$ cat src/rtl/coin_collector_vend_if.sv
// Coin acceptor, dispenser handshake and display bundle for coin_collector_vend.
// master = coin acceptor / dispenser side, slave = the collector itself.
interface coin_collector_vend_if #(
    parameter int SUM_W = 10
);
    logic [1:0]       coin;
    logic             cancel;
    logic             vend_ack;
    logic             done;
    logic             coin_reject;
    logic             refund_valid;
    logic [SUM_W-1:0] refund_amt;
    logic             change_valid;
    logic [SUM_W-1:0] change_amt;
    logic [6:0]       seg0;
    logic [6:0]       seg1;
    logic [6:0]       seg2;

    modport master (
        output coin, cancel, vend_ack,
        input  done, coin_reject, refund_valid, refund_amt,
        input  change_valid, change_amt, seg0, seg1, seg2
    );

    modport slave (
        input  coin, cancel, vend_ack,
        output done, coin_reject, refund_valid, refund_amt,
        output change_valid, change_amt, seg0, seg1, seg2
    );
endinterface

$ cat src/rtl/coin_collector_vend.sv
// Coin collector: accumulates coins to PRICE, holds a vend request until acknowledged,
// refunds on cancel, drives a 3-digit 7-segment display. Define CHANGE_RETURN_EN for change return.
module coin_collector_vend #(
    parameter int PRICE = 100,
    parameter int VAL0  = 25,
    parameter int VAL1  = 50,
    parameter int VAL2  = 100,
    parameter int SUM_W = 10
) (
    input  logic                  clock,
    input  logic                  reset,
    coin_collector_vend_if.slave  bus
);
    localparam int               DISP_W  = 10;
    localparam logic [SUM_W-1:0] PRICE_S = SUM_W'(PRICE);
    localparam logic [DISP_W-1:0] PRICE_D = DISP_W'(PRICE);

    typedef enum logic [1:0] {
        ST_IDLE    = 2'd0,
        ST_COLLECT = 2'd1,
        ST_VEND    = 2'd2
    } state_t;

    state_t              state_r, state_s;
    logic [SUM_W-1:0]    sum_r, sum_s;
    logic [DISP_W-1:0]   disp_r, disp_s;
    logic                done_r, done_s;
    logic                coin_reject_r, coin_reject_s;
    logic                refund_valid_r, refund_valid_s;
    logic [SUM_W-1:0]    refund_amt_r, refund_amt_s;
    logic                change_valid_r, change_valid_s;
    logic [SUM_W-1:0]    change_amt_r, change_amt_s;
    logic                coin_valid_s;
    logic [SUM_W-1:0]    sum_add_s;
    logic [11:0]         bcd_s;

    function automatic logic [SUM_W-1:0] coin_value(input logic [1:0] code);
        case (code)
            2'b00:   return SUM_W'(VAL0);
            2'b01:   return SUM_W'(VAL1);
            2'b10:   return SUM_W'(VAL2);
            default: return {SUM_W{1'b0}};
        endcase
    endfunction

    // Shift-add-3 binary-to-BCD: {hundreds, tens, units}
    function automatic logic [11:0] to_bcd(input logic [DISP_W-1:0] bin);
        logic [21:0] sh;
        sh = {12'd0, bin};
        for (int i = 0; i < DISP_W; i++) begin
            sh[13:10] = (sh[13:10] >= 4'd5) ? sh[13:10] + 4'd3 : sh[13:10];
            sh[17:14] = (sh[17:14] >= 4'd5) ? sh[17:14] + 4'd3 : sh[17:14];
            sh[21:18] = (sh[21:18] >= 4'd5) ? sh[21:18] + 4'd3 : sh[21:18];
            sh = sh << 1;
        end
        return sh[21:10];
    endfunction

    function automatic logic [6:0] to_seg(input logic [3:0] digit);
        case (digit)
            4'd0:    return 7'b1000000;
            4'd1:    return 7'b1111001;
            4'd2:    return 7'b0100100;
            4'd3:    return 7'b0110000;
            4'd4:    return 7'b0011001;
            4'd5:    return 7'b0010010;
            4'd6:    return 7'b0000010;
            4'd7:    return 7'b1111000;
            4'd8:    return 7'b0000000;
            4'd9:    return 7'b0010000;
            default: return 7'b1111111;
        endcase
    endfunction

    assign coin_valid_s = (bus.coin != 2'b11);
    assign sum_add_s    = sum_r + coin_value(bus.coin);

    // Next-state and registered-output decode
    always_comb begin
        state_s        = state_r;
        sum_s          = sum_r;
        disp_s         = disp_r;
        done_s         = done_r;
        coin_reject_s  = 1'b0;
        refund_valid_s = 1'b0;
        refund_amt_s   = {SUM_W{1'b0}};
        change_valid_s = 1'b0;
        change_amt_s   = {SUM_W{1'b0}};
        case (state_r)
            ST_IDLE, ST_COLLECT: begin
                if (bus.cancel) begin
                    // Cancel wins over a same-cycle coin; the coin is bounced, not refunded
                    coin_reject_s = coin_valid_s;
                    if (state_r == ST_COLLECT) begin
                        refund_valid_s = 1'b1;
                        refund_amt_s   = sum_r;
                        sum_s          = {SUM_W{1'b0}};
                        disp_s         = {DISP_W{1'b0}};
                        state_s        = ST_IDLE;
                    end else begin
                        state_s = state_r;
                    end
                end else if (coin_valid_s) begin
                    sum_s = sum_add_s;
                    if (sum_add_s >= PRICE_S) begin
                        state_s = ST_VEND;
                        done_s  = 1'b1;
                        disp_s  = PRICE_D;
`ifdef CHANGE_RETURN_EN
                        change_valid_s = 1'b1;
                        change_amt_s   = sum_add_s - PRICE_S;
`else
                        change_valid_s = 1'b0;
                        change_amt_s   = {SUM_W{1'b0}};
`endif
                    end else begin
                        state_s = ST_COLLECT;
                        disp_s  = DISP_W'(sum_add_s);
                    end
                end else begin
                    state_s = state_r;
                end
            end
            ST_VEND: begin
                coin_reject_s = coin_valid_s;
                if (bus.vend_ack) begin
                    state_s = ST_IDLE;
                    done_s  = 1'b0;
                    sum_s   = {SUM_W{1'b0}};
                    disp_s  = {DISP_W{1'b0}};
                end else begin
                    state_s = ST_VEND;
                end
            end
            default: begin
                state_s = ST_IDLE;
                done_s  = 1'b0;
                sum_s   = {SUM_W{1'b0}};
                disp_s  = {DISP_W{1'b0}};
            end
        endcase
    end

    // State and output registers
    always_ff @(posedge clock or negedge reset) begin
        if (!reset) begin
            state_r        <= ST_IDLE;
            sum_r          <= {SUM_W{1'b0}};
            disp_r         <= {DISP_W{1'b0}};
            done_r         <= 1'b0;
            coin_reject_r  <= 1'b0;
            refund_valid_r <= 1'b0;
            refund_amt_r   <= {SUM_W{1'b0}};
            change_valid_r <= 1'b0;
            change_amt_r   <= {SUM_W{1'b0}};
        end else begin
            state_r        <= state_s;
            sum_r          <= sum_s;
            disp_r         <= disp_s;
            done_r         <= done_s;
            coin_reject_r  <= coin_reject_s;
            refund_valid_r <= refund_valid_s;
            refund_amt_r   <= refund_amt_s;
            change_valid_r <= change_valid_s;
            change_amt_r   <= change_amt_s;
        end
    end

    // Display decode straight from the registered amount
    always_comb begin
        bcd_s    = to_bcd(disp_r);
        bus.seg0 = to_seg(bcd_s[3:0]);
        bus.seg1 = to_seg(bcd_s[7:4]);
        bus.seg2 = to_seg(bcd_s[11:8]);
    end

    assign bus.done         = done_r;
    assign bus.coin_reject  = coin_reject_r;
    assign bus.refund_valid = refund_valid_r;
    assign bus.refund_amt   = refund_amt_r;
    assign bus.change_valid = change_valid_r;
    assign bus.change_amt   = change_amt_r;
endmodule

$ cat src/flat_wrapper.sv
// flat-port wrapper written by rule: the top's interface ports become plain ports
module coin_collector_vend_flat 
#(
    parameter int PRICE = 100,
    parameter int VAL0  = 25,
    parameter int VAL1  = 50,
    parameter int VAL2  = 100,
    parameter int SUM_W = 10
)
  (clock, reset, bus_coin, bus_cancel, bus_vend_ack, bus_done, bus_coin_reject, bus_refund_valid, bus_refund_amt, bus_change_valid, bus_change_amt, bus_seg0, bus_seg1, bus_seg2);
  coin_collector_vend_if #(.SUM_W(SUM_W)) bus_i ();
  input  logic clock;
  input  logic reset;
  input wire logic [$bits(bus_i.coin)-1:0] bus_coin;
  input wire logic [$bits(bus_i.cancel)-1:0] bus_cancel;
  input wire logic [$bits(bus_i.vend_ack)-1:0] bus_vend_ack;
  output wire logic [$bits(bus_i.done)-1:0] bus_done;
  output wire logic [$bits(bus_i.coin_reject)-1:0] bus_coin_reject;
  output wire logic [$bits(bus_i.refund_valid)-1:0] bus_refund_valid;
  output wire logic [$bits(bus_i.refund_amt)-1:0] bus_refund_amt;
  output wire logic [$bits(bus_i.change_valid)-1:0] bus_change_valid;
  output wire logic [$bits(bus_i.change_amt)-1:0] bus_change_amt;
  output wire logic [$bits(bus_i.seg0)-1:0] bus_seg0;
  output wire logic [$bits(bus_i.seg1)-1:0] bus_seg1;
  output wire logic [$bits(bus_i.seg2)-1:0] bus_seg2;
  assign bus_i.coin = bus_coin;
  assign bus_i.cancel = bus_cancel;
  assign bus_i.vend_ack = bus_vend_ack;
  assign bus_done = bus_i.done;
  assign bus_coin_reject = bus_i.coin_reject;
  assign bus_refund_valid = bus_i.refund_valid;
  assign bus_refund_amt = bus_i.refund_amt;
  assign bus_change_valid = bus_i.change_valid;
  assign bus_change_amt = bus_i.change_amt;
  assign bus_seg0 = bus_i.seg0;
  assign bus_seg1 = bus_i.seg1;
  assign bus_seg2 = bus_i.seg2;
  coin_collector_vend #(.PRICE(PRICE), .VAL0(VAL0), .VAL1(VAL1), .VAL2(VAL2), .SUM_W(SUM_W)) u_core (.clock(clock), .reset(reset), .bus(bus_i));
endmodule
$ cat config.mk
export PLATFORM = ihp-sg13g2
export DESIGN_NAME = coin_collector_vend_flat
export DESIGN_NICKNAME = d
export VERILOG_FILES = /design/src/rtl/coin_collector_vend_if.sv /design/src/rtl/coin_collector_vend.sv /design/src/flat_wrapper.sv
export SDC_FILE = /design/constraint.sdc
export NUM_CORES = 1
export LEC_CHECK = 0
export BUFFER_PORTS_ARGS = -buffer_cell sg13g2_buf_2
export CAP_MARGIN = 20
export CELL_PAD_IN_SITES_DETAIL_PLACEMENT = 0
export CELL_PAD_IN_SITES_GLOBAL_PLACEMENT = 1
export CORE_ASPECT_RATIO = 1.2
export CORE_MARGIN = 22
export CORE_UTILIZATION = 39
export DETAILED_ROUTE_END_ITERATION = 7
export PLACE_DENSITY_LB_ADDON = 0.1
export SETUP_SLACK_MARGIN = 0.3
export SLEW_MARGIN = 30
export SYNTH_ARGS = -nofsm -noshare
export SYNTH_HDL_FRONTEND = slang
export SYNTH_SLANG_ARGS = --single-unit
$ cat constraint.sdc
create_clock -name clock -period 1.2 [get_ports clock]
set_input_delay 0.06 -clock clock [delete_from_list [all_inputs] [get_ports clock]]
set_output_delay 0.06 -clock clock [all_outputs]
set_load 0.02 [all_outputs]
======== Yosys cells after proc, flatten, opt, wreduce, memory -nomap -nowiden ========
Memories as Yosys holds them, arrays and structs flattened.
Index checks and enable logic that the tools add are counted.
storage, ports and cells
  register bits ........................... 35
  bits in latches ......................... 0
  RAM bits ................................ 0
  bits in read-only memories .............. 336
  bits of input ports ..................... 6
  output and inout bits ................... 45
  logic and storage cells ................. 130
  memories ................................ 3
memories
  name              depth  bits a word  read ports  clocked after Yosys merged registers in  wr ports  RTL line                   RTL
  (name not given)  16     7            1           0                                        0         coin_collector_vend.sv:60  case (digit)
  (name not given)  16     7            1           0                                        0         coin_collector_vend.sv:60
  (name not given)  16     7            1           0                                        0         coin_collector_vend.sv:60
cells by class
  add/subtract/negate cells ............... 25
  $mul .................................... 0
  div/mod/pow operators ................... 0
  magnitude comparators ................... 25
  equality and inequality tests ........... 11
  shift-type cells ........................ 0
  mux-type cells .......................... 53
  bitwise gates (word level) .............. 0
  reductions and logical operators ........ 6
operators by type and width
  operator                                               count
  two-way mux 10 bit                                     10
  >= comparator 4 x 3 -> 1 bit (second input constant)   21
  two-way mux 4 bit                                      17
  adder 4 x 2 -> 4 bit (second input constant)           15
  case mux 10 bit (2 select lines)                       2
  two-way mux 3 bit                                      7
  case mux 7 bit (3 select lines)                        1
  adder 3 x 2 -> 3 bit (second input constant)           6
  adder 10 x 7 -> 10 bit                                 1
  >= comparator 10 x 7 -> 1 bit (second input constant)  1
  two-way mux 2 bit                                      5
  adder 1 x 2 -> 3 bit (second input constant)           3
  >= comparator 1 x 3 -> 1 bit (second input constant)   3
  two-way mux 1 bit                                      8
  != test 2 bit (second input constant)                  3
  != test 3 x 2 -> 1 bit (second input constant)         2
  == test 2 x 1 -> 1 bit (second input constant)         2
  == test 2 bit (second input constant)                  2
  logical NOT 2 bit                                      2
  != test 2 x 1 -> 1 bit (second input constant)         2
  case mux 1 bit (2 select lines)                        2
  case mux 2 bit (2 select lines)                        1
  AND reduction 4 bit                                    1
  AND reduction 3 bit                                    1
  2 further kinds                                        2

======== Depth between registers and ports, before layout ========
Gate-level depths: netlist of run 1.
An unclocked memory read counts as a cell.
  word-level depth ........................ 19
  mapped depth ............................ 9
  depth with buffers taken out ............ 7

======== Worst setup path before layout of run 1 ========
OpenSTA, ideal clock, no wires.
  kind .................................... reg-to-reg
  start ................................... register u_core.sum_r[3]
  end ..................................... register u_core.disp_r[4]
  setup time .............................. 0.119 ns
  data arrival time ....................... 1.165 ns
  required time ........................... 1.081 ns
  slack ................................... -0.084 ns
  cell stages (with the launch flop) ...... 9
  buffers on the path ..................... 1
  period minus slack after synthesis ...... 1.284 ns
  cells stage by stage .................... dfrbpq_1 -> buf_16 -> nand3_1 -> a21oi_2 -> a221oi_1 -> xor2_1 -> or3_2 -> and2_1 -> a21o_1
between the ends
  longest elaborated chain between the ends .. 6
RTL lines
  element                               RTL line                    RTL
  start, declared                       coin_collector_vend.sv:25   logic [SUM_W-1:0] sum_r, sum_s;
  start signal, assigned                coin_collector_vend.sv:148  sum_r <= {SUM_W{1'b0}};
  start signal, assigned                coin_collector_vend.sv:158  sum_r <= sum_s;
  adder 10 x 7 -> 10 bit (*)            coin_collector_vend.sv:76   assign sum_add_s = sum_r + coin_value(bus.coin);
  >= comparator 10 x 7 -> 1 bit         coin_collector_vend.sv:105  if (sum_add_s >= PRICE_S) begin
  two-way mux 10 bit (*)                coin_collector_vend.sv:105
  two-way mux 10 bit (*)                coin_collector_vend.sv:103  end else if (coin_valid_s) begin
  two-way mux 10 bit (*)                coin_collector_vend.sv:91   if (bus.cancel) begin
  case mux 10 bit (2 select lines) (*)  coin_collector_vend.sv:89   case (state_r)
  end signal, assigned                  coin_collector_vend.sv:149  disp_r <= {DISP_W{1'b0}};
  end signal, assigned                  coin_collector_vend.sv:159  disp_r <= disp_s;
  end, declared                         coin_collector_vend.sv:26   logic [DISP_W-1:0] disp_r, disp_s;
Every way passes the cells marked *; elsewhere a longest branch is shown, timed or not. The select of a mux whose other input is x is not followed.
A chain may end at the register's enable or synchronous reset.

======== Worst setup path in the final report of run 1 ========
  start ................................... register u_core.disp_r[4]
  end ..................................... output bus_seg0[5]
between the ends
  longest elaborated chain between the ends .. 9
  elaborated cells between the ends (all ways) .. 13
  classes of those cells .................. add/sub: 4; order compare: 4; mux: 4; memory: 1
RTL lines
  element                                                               RTL line                   RTL
  adder 4 x 2 -> 4 bit or >= comparator 4 x 3 -> 1 bit (tied branches)  coin_collector_vend.sv:51  sh[13:10] = (sh[13:10] >= 4'd5) ? sh[13:10] + 4'd3 : sh[13:10];
  two-way mux 4 bit (*)                                                 coin_collector_vend.sv:51
  adder 4 x 2 -> 4 bit or >= comparator 4 x 3 -> 1 bit (tied branches)  coin_collector_vend.sv:51
  two-way mux 4 bit (*)                                                 coin_collector_vend.sv:51
  adder 4 x 2 -> 4 bit or >= comparator 4 x 3 -> 1 bit (tied branches)  coin_collector_vend.sv:51
  two-way mux 4 bit (*)                                                 coin_collector_vend.sv:51
  >= comparator 4 x 3 -> 1 bit or adder 4 x 2 -> 4 bit (tied branches)  coin_collector_vend.sv:51
  two-way mux 4 bit (*)                                                 coin_collector_vend.sv:51
  memory read (16 x 7 bit) (*)                                          n/a
  end, declared                                                         flat_wrapper.sv:23         output wire logic [$bits(bus_i.seg0)-1:0] bus_seg0;
Every way passes the cells marked *; elsewhere a longest branch is shown, timed or not.

==> results of run 1 <==
## Yosys cell counts, drive strengths merged, types with 2 or more instances
library cell / count / area share [%]
or3: 5 / 1.4
a21oi: 24 / 4.9
nand3b: 4 / 1.1
a21o: 14 / 3.9
xor2: 3 / 0.95
nand3: 20 / 4.0
nor2b: 12 / 2.5
mux2: 3 / 1.2
o21ai: 35 / 6.9
nor2: 32 / 5.1
inv: 14 / 1.7
dfrbpq: 32 / 34
nor3: 16 / 3.2
and3: 2 / 0.55
or2: 4 / 0.79
nand4: 6 / 1.4
a22oi: 10 / 2.4
and2: 18 / 3.6
nand2b: 5 / 0.99
xnor2: 8 / 2.5
buf: 39 / 8.5
a221oi: 3 / 0.95
nand2: 36 / 5.7
## layout make-up
type	instances	area, um^2
clock buffers	14	167
inverters	14	79.8
repair buffers	202	1930
fillers	699	4980
tie cells	14	102
flip-flops and latches	32	1590
multi-input cells	263	2740
## flip-flops by register name (all words and copies together), names as in the netlist
register                 flops
u_core.sum_r                10
u_core.bus.refund_amt       10
u_core.bus.refund_valid      1
u_core.state_r               2
u_core.disp_r                7
u_core.bus.coin_reject       1
u_core.bus.done              1
## metal layers
metal	wire length [um]	GRT usage, %	vias up	share of wire, %
Metal1	-	-	1572	-
Metal2	6900	20.2	1301	59
Metal3	4100	8.38	95	35
Metal4	682	0.262	0	5.8
Metal5	0	0	-	0
## where the power goes
group	internal (mW)	switching (mW)	total [mW]
clock network	0.320	0.260	0.580
logic	2.26	2.34	4.60
registers	1.86	0.196	2.06
## cells in the final DEF (no fill, tap or decap), types with 5 or more instances in the layout
cell type / instances
buf_1: 122
buf_2: 63
o21ai_1: 35
nand2_1: 28
nand3_1: 20
dfrbpq_1: 20
nor2_1: 18
buf_4: 15
nor2_2: 14
a21oi_2: 14
a21o_1: 14
buf_8: 14
and2_1: 13
tielo: 13
inv_1: 12
dfrbpq_2: 12
nor3_1: 11
a22oi_1: 10
a21oi_1: 10
nor2b_1: 9
nand2_2: 8
xnor2_1: 8
nand4_1: 6
nor3_2: 5
and2_2: 5
## worst paths after layout
path	to	cells after the start	startpoint
max	bus_seg0[5]	12	u_core.disp_r[4]$_DFFE_PN0P_
min in group asynchronous	u_core.bus.refund_valid$_DFF_PN0_	1	reset
min reg2reg	u_core.bus.done$_DFFE_PN0P_	2	u_core.bus.done$_DFFE_PN0P_
min	u_core.bus.refund_amt[4]$_DFF_PN0_	3	bus_cancel
max in group asynchronous	u_core.disp_r[5]$_DFFE_PN0P_	2	reset
max reg2reg	u_core.disp_r[4]$_DFFE_PN0P_	8	u_core.sum_r[4]$_DFFE_PN0P_
## timing repair
action | in CTS | in global routing
setup endpoints to repair | 45 | 40
gates resized for setup | 51 | 39
pin swaps | 37 | 27
setup buffers | 28 | 20
## kinds of logic after synthesis
group	after synthesis	share of synthesized area (%)
buffers and inverters	53	10.2
multiplexers	4	2.02
AND/OR/NAND/NOR	162	30.8
AO/OA/AOI/OAI	86	19.0
other	2	0.316
flip-flops	32	34.2
XOR/XNOR	11	3.48
## through the flow
stage / util (%) / hold WS (ps) / TNS [ps] / power (mW) / instance area, um^2
finish: 57.0 / 39.8 / -3670 / 7.24 / 6610
CTS: 53.6 / 34.4 / -3050 / 6.80 / 6210
global route: 57.0 / 24.2 / -7080 / 7.76 / 6610
global placement: 48.3 / 288 / -1460 / 5.70 / 5600
floorplan: - / 157 / -31.4 / 4.54 / 4830
detailed placement: 48.3 / 291 / -1820 / 5.72 / 5600
## critical path: cells and delay by family, from the launching register on
kind / cells / cell delay (ps)
buf+inv: 5 / 450
flops: 1 / 220
simple gates: 4 / 400
compound gates: 3 / 150
==> results.sh, run 1 <==
export IMPL_skew_ps=6.42
export IMPL_die_area_um2=23300
export IMPL_hold_buffers=0
export IMPL_layout_drive_gt1_share_pct=29.5
export IMPL_min_path_type="input pin to flip-flop"
export IMPL_min_period_ps=1520
export IMPL_worst_slew_pin_slew_ps=227
export IMPL_regToRegSetupSlack_ps=-90
export IMPL_drc=0
export IMPL_diodes=0
export IMPL_crit_fanout=7
export IMPL_grt_usage_pct=6.84
export IMPL_crit_path_end_kind="output pin"
export IMPL_clock_sinks=32
export IMPL_initial_core_util_pct=39.6
export IMPL_drv_fanout=0
export IMPL_max_freq_mhz=656
export IMPL_dieHeight_um=163
export IMPL_hold_viol_final=0
export IMPL_syn_inst=350
export IMPL_cts_max_level=3
export IMPL_wirelength_um=11700
export IMPL_place_inst=477
export IMPL_port_buffers=36
export IMPL_grt_pass1_wl_um=18000
export IMPL_synthFlopType="dfrbpq_1"
export IMPL_layout_setup_ws_ps=-324
export IMPL_ys_ff_latch=32
export IMPL_setup_viol_count_final=31
export IMPL_drv_slew=0
export IMPL_ioPinCount=51
export IMPL_cpMostUsedCell="buf_1"
export IMPL_clockBufferDepth=2
export IMPL_clock_latency_ps=220
export IMPL_avgSynthCellArea_um2=13.1
export IMPL_first_pass_iters=5
export IMPL_vias_per_cell=5.51
export IMPL_cp_cell_sequence="buf_1 -> nand2b_2 -> buf_1 -> nor3_2 -> a21oi_1 -> or3_1 -> buf_1 -> a21oi_2 -> buf_1 -> a21oi_2 -> nor2_2 -> buf_8"
export IMPL_die_width_um=143
export IMPL_startpoint_type="flip-flop"
export IMPL_critPathSlowestCell="dfrbpq_2"
export IMPL_coreArea_um2=11600
export IMPL_ant_nets=0
export IMPL_grt_max_degree=9
export IMPL_grt_overflow_total=0
export IMPL_cts_tree="done"
export IMPL_dr_total_vias=2968
export IMPL_slew_headroom_pct=90.9
export IMPL_drtIter0Drc=145
export IMPL_area_growth_syn_to_layout_pct=44.0
export IMPL_fin_cells=539
export IMPL_dp_slack_ps=-150
export IMPL_antenna_found_initial=0
export IMPL_status="finished, violations left"
export IMPL_p_leak_nw=347
export IMPL_arrival_ps=1460
export IMPL_peakVddDrop_uv=13300
export IMPL_yosysWarnings=1
export IMPL_cpPeakStageDelay_ps=220
export IMPL_violations="setup timing"
export IMPL_layout_nets=542
export IMPL_cp_data_required_time_ps=1140
export IMPL_grt_pass1_vias=2844
export IMPL_root_buffer="buf_4"
export IMPL_rsz0062_at_grt="true"
export IMPL_finalCritPeriodShare_pct=127
export IMPL_fp_row_count=31
export IMPL_detail_route_wl_per_cell_um=21.7
export IMPL_globalplace_congestion=0.487
export IMPL_synth_area_um2=4590
export IMPL_ys_types=38
export IMPL_n_tap_cell=0
export IMPL_power_density_nw_per_um2=1100
export IMPL_cts_buffers=9
export IMPL_path_clk_slew_ps=40
export IMPL_dp_final_hpwl_um=8870
export IMPL_synth_seq_area_share_pct=34.2
export IMPL_cap_violations=0
export IMPL_crit_type="flip-flop to output pin"
Power figures use the tool's default switching activity.
==> run 2: changes to the inputs <==
--- a/config.mk
+++ b/config.mk
@@ -13,6 +13,7 @@
 export CORE_MARGIN = 22
 export CORE_UTILIZATION = 39
 export DETAILED_ROUTE_END_ITERATION = 7
+export HOLD_SLACK_MARGIN = 0.05
 export PLACE_DENSITY_LB_ADDON = 0.1
 export SETUP_SLACK_MARGIN = 0.3
 export SLEW_MARGIN = 30
==> run 2 against run 1 <==
Effect of this change:
- the run still ends with setup timing unresolved
- sequential cell count stayed put
- register-to-register slack hardly changed
- combinational power hardly changed
- via count is 1.5% higher
- critical endpoint unchanged
- largest power group unchanged
==> results.sh, run 2 (synthesis results as in run 1) <==
export IMPL_diodes=0
export IMPL_seqPwrFrac_pct=28.4
export IMPL_dp_final_hpwl_um=8870
export IMPL_cap_violations=0
export IMPL_antenna_found_initial=0
export IMPL_grt_max_degree=9
export IMPL_violations="setup timing"
export IMPL_layout_drive_gt1_share_pct=29.4
export IMPL_n_tap_cell=0
export IMPL_p_int_mw=4.45
export IMPL_clock_sinks=32
export IMPL_drv_slew=0
export IMPL_dieHeight_um=163
export IMPL_cts_tree="done"
export IMPL_fp_row_count=31
export IMPL_drtIter0Drc=128
export IMPL_dr_total_vias=3013
export IMPL_power_density_nw_per_um2=1090
export IMPL_root_buffer="buf_4"
export IMPL_cts_buffers=9
export IMPL_min_period_ps=1530
export IMPL_globalplace_congestion=0.487
export IMPL_mostFrequentLayoutCells="122 x buf_1, 63 x buf_2, 35 x o21ai_1, 28 x nand2_1"
export IMPL_coreArea_um2=11600
export IMPL_peakVddDrop_uv=13300
export IMPL_detail_route_wl_per_cell_um=21.7
export IMPL_wl_metal2_um=7000
export IMPL_cp_data_required_time_ps=1140
export IMPL_ant_nets=0
export IMPL_rsz0062_at_grt="true"
export IMPL_grt_pass1_wl_um=18000
export IMPL_combPwrFrac_pct=63.5
export IMPL_clockBufferDepth=2
export IMPL_arrival_ps=1470
export IMPL_p_leak_nw=345
export IMPL_wirelength_um=11700
export IMPL_die_width_um=143
export IMPL_switching_share_pct=38.6
export IMPL_drv_fanout=0
export IMPL_wl_metal3_um=4110
export IMPL_grt_usage_pct=6.84
export IMPL_drc=0
export IMPL_status="finished, violations left"
export IMPL_fin_cells=541
export IMPL_max_freq_mhz=654
export IMPL_slew_headroom_pct=90.9
export IMPL_layout_nets=544
export IMPL_startpoint_type="flip-flop"
export IMPL_worst_slew_pin_slew_ps=228
export IMPL_initial_core_util_pct=39.6
export IMPL_grt_pass1_vias=2844
export IMPL_setup_viol_count_final=31
export IMPL_area_growth_syn_to_layout_pct=44.7
export IMPL_vias_per_cell=5.57
export IMPL_clock_power_share_pct=8.0
export IMPL_clock_latency_ps=230
export IMPL_crit_type="flip-flop to output pin"
export IMPL_first_pass_iters=4
export IMPL_die_area_um2=23300
export IMPL_port_buffers=36
export IMPL_ioPinCount=51
export IMPL_place_inst=477
export IMPL_grt_overflow_total=0
export IMPL_p_sw_mw=2.80
export IMPL_path_clk_slew_ps=40
export IMPL_crit_fanout=7
export IMPL_hold_viol_final=0
export IMPL_crit_path_end_kind="output pin"
export IMPL_regToRegSetupSlack_ps=-80
export IMPL_skew_ps=6.91
export IMPL_cts_max_level=3
export IMPL_finalCritPeriodShare_pct=127
export IMPL_layout_setup_ws_ps=-329
export IMPL_min_path_type="input pin to flip-flop"
export IMPL_dp_slack_ps=-150
export IMPL_wl_metal4_um=598
export IMPL_layout_commonest_cell="buf_1"
## run 2: cell count changes in the layout (fill, tap and decap cells not counted), sizes merged
cell	delta
dlygate4sd3	+2
## run 2: worst max-delay path: stages (launching register included)
cell      delay [ps]
dfrbpq_2         220
buf_1             90
nand2b_2          80
buf_1             90
nor3_2            60
a21oi_1           40
or3_1            190
buf_1             90
a21oi_2           80
buf_1             90
a21oi_2           30
nor2_2            70
buf_8             90
## run 2: cell type report
type,count,area (um^2)
clock buffer,14,167
fill,697,4950
tie,14,102
sequential,32,1590
timing repair buffer,204,1960
multi-input combinational,263,2740
inverter,14,79.8
## run 2: final timing paths
kind,start,end,depth (start not counted)
min in group asynchronous,reset,u_core.bus.refund_valid$_DFF_PN0_,2
max in group asynchronous,reset,u_core.disp_r[5]$_DFFE_PN0P_,3
worst min register to register,u_core.bus.done$_DFFE_PN0P_,u_core.bus.done$_DFFE_PN0P_,2
worst max register to register,u_core.sum_r[4]$_DFFE_PN0P_,u_core.disp_r[4]$_DFFE_PN0P_,8
worst min-delay path,bus_vend_ack,u_core.state_r[1]$_DFFE_PN0P_,4
worst max-delay path,u_core.disp_r[4]$_DFFE_PN0P_,bus_seg0[5],12
## run 2: routing by layer
layer / track usage (%) / vias to the layer above / part of all wire (%)
Metal1: - / 1577 / -
Metal2: 20.2 / 1335 / 60
Metal3: 8.38 / 101 / 35
Metal4: 0.262 / 0 / 5.1
Metal5: 0 / - / 0
## run 2: power groups by stage
stage / registers (mW) / clock network, mW / logic [mW]
6_report: 2.06 / 0.583 / 4.60
5_1_grt: 2.09 / 0.654 / 5.02
4_1_cts: 2.06 / 0.600 / 4.13
3_5_place_dp: 2.07 / 0 / 3.64
3_3_place_gp: 2.07 / 0 / 3.63
2_1_floorplan: 2.03 / 0 / 2.50
## run 2: stage by stage
step / util (%) / TNS (ps) / total power [mW] / hold slack (ps) / area [um^2]
final: 57.3 / -3740 / 7.25 / 49.1 / 6640
after global routing: 57.3 / -7080 / 7.76 / 39.9 / 6640
after CTS: 53.6 / -3050 / 6.80 / 34.4 / 6210
after detailed placement: 48.3 / -1820 / 5.72 / 291 / 5600
after global placement: 48.3 / -1460 / 5.70 / 288 / 5600
after floorplan: - / -31.4 / 4.54 / 157 / 4830
## run 2: repair_timing
action / CTS / global route
pin swaps: 37 / 27
setup buffers: 28 / 20
resized for setup: 51 / 39
setup endpoints to repair: 45 / 40
hold endpoints to repair: 1 / 5
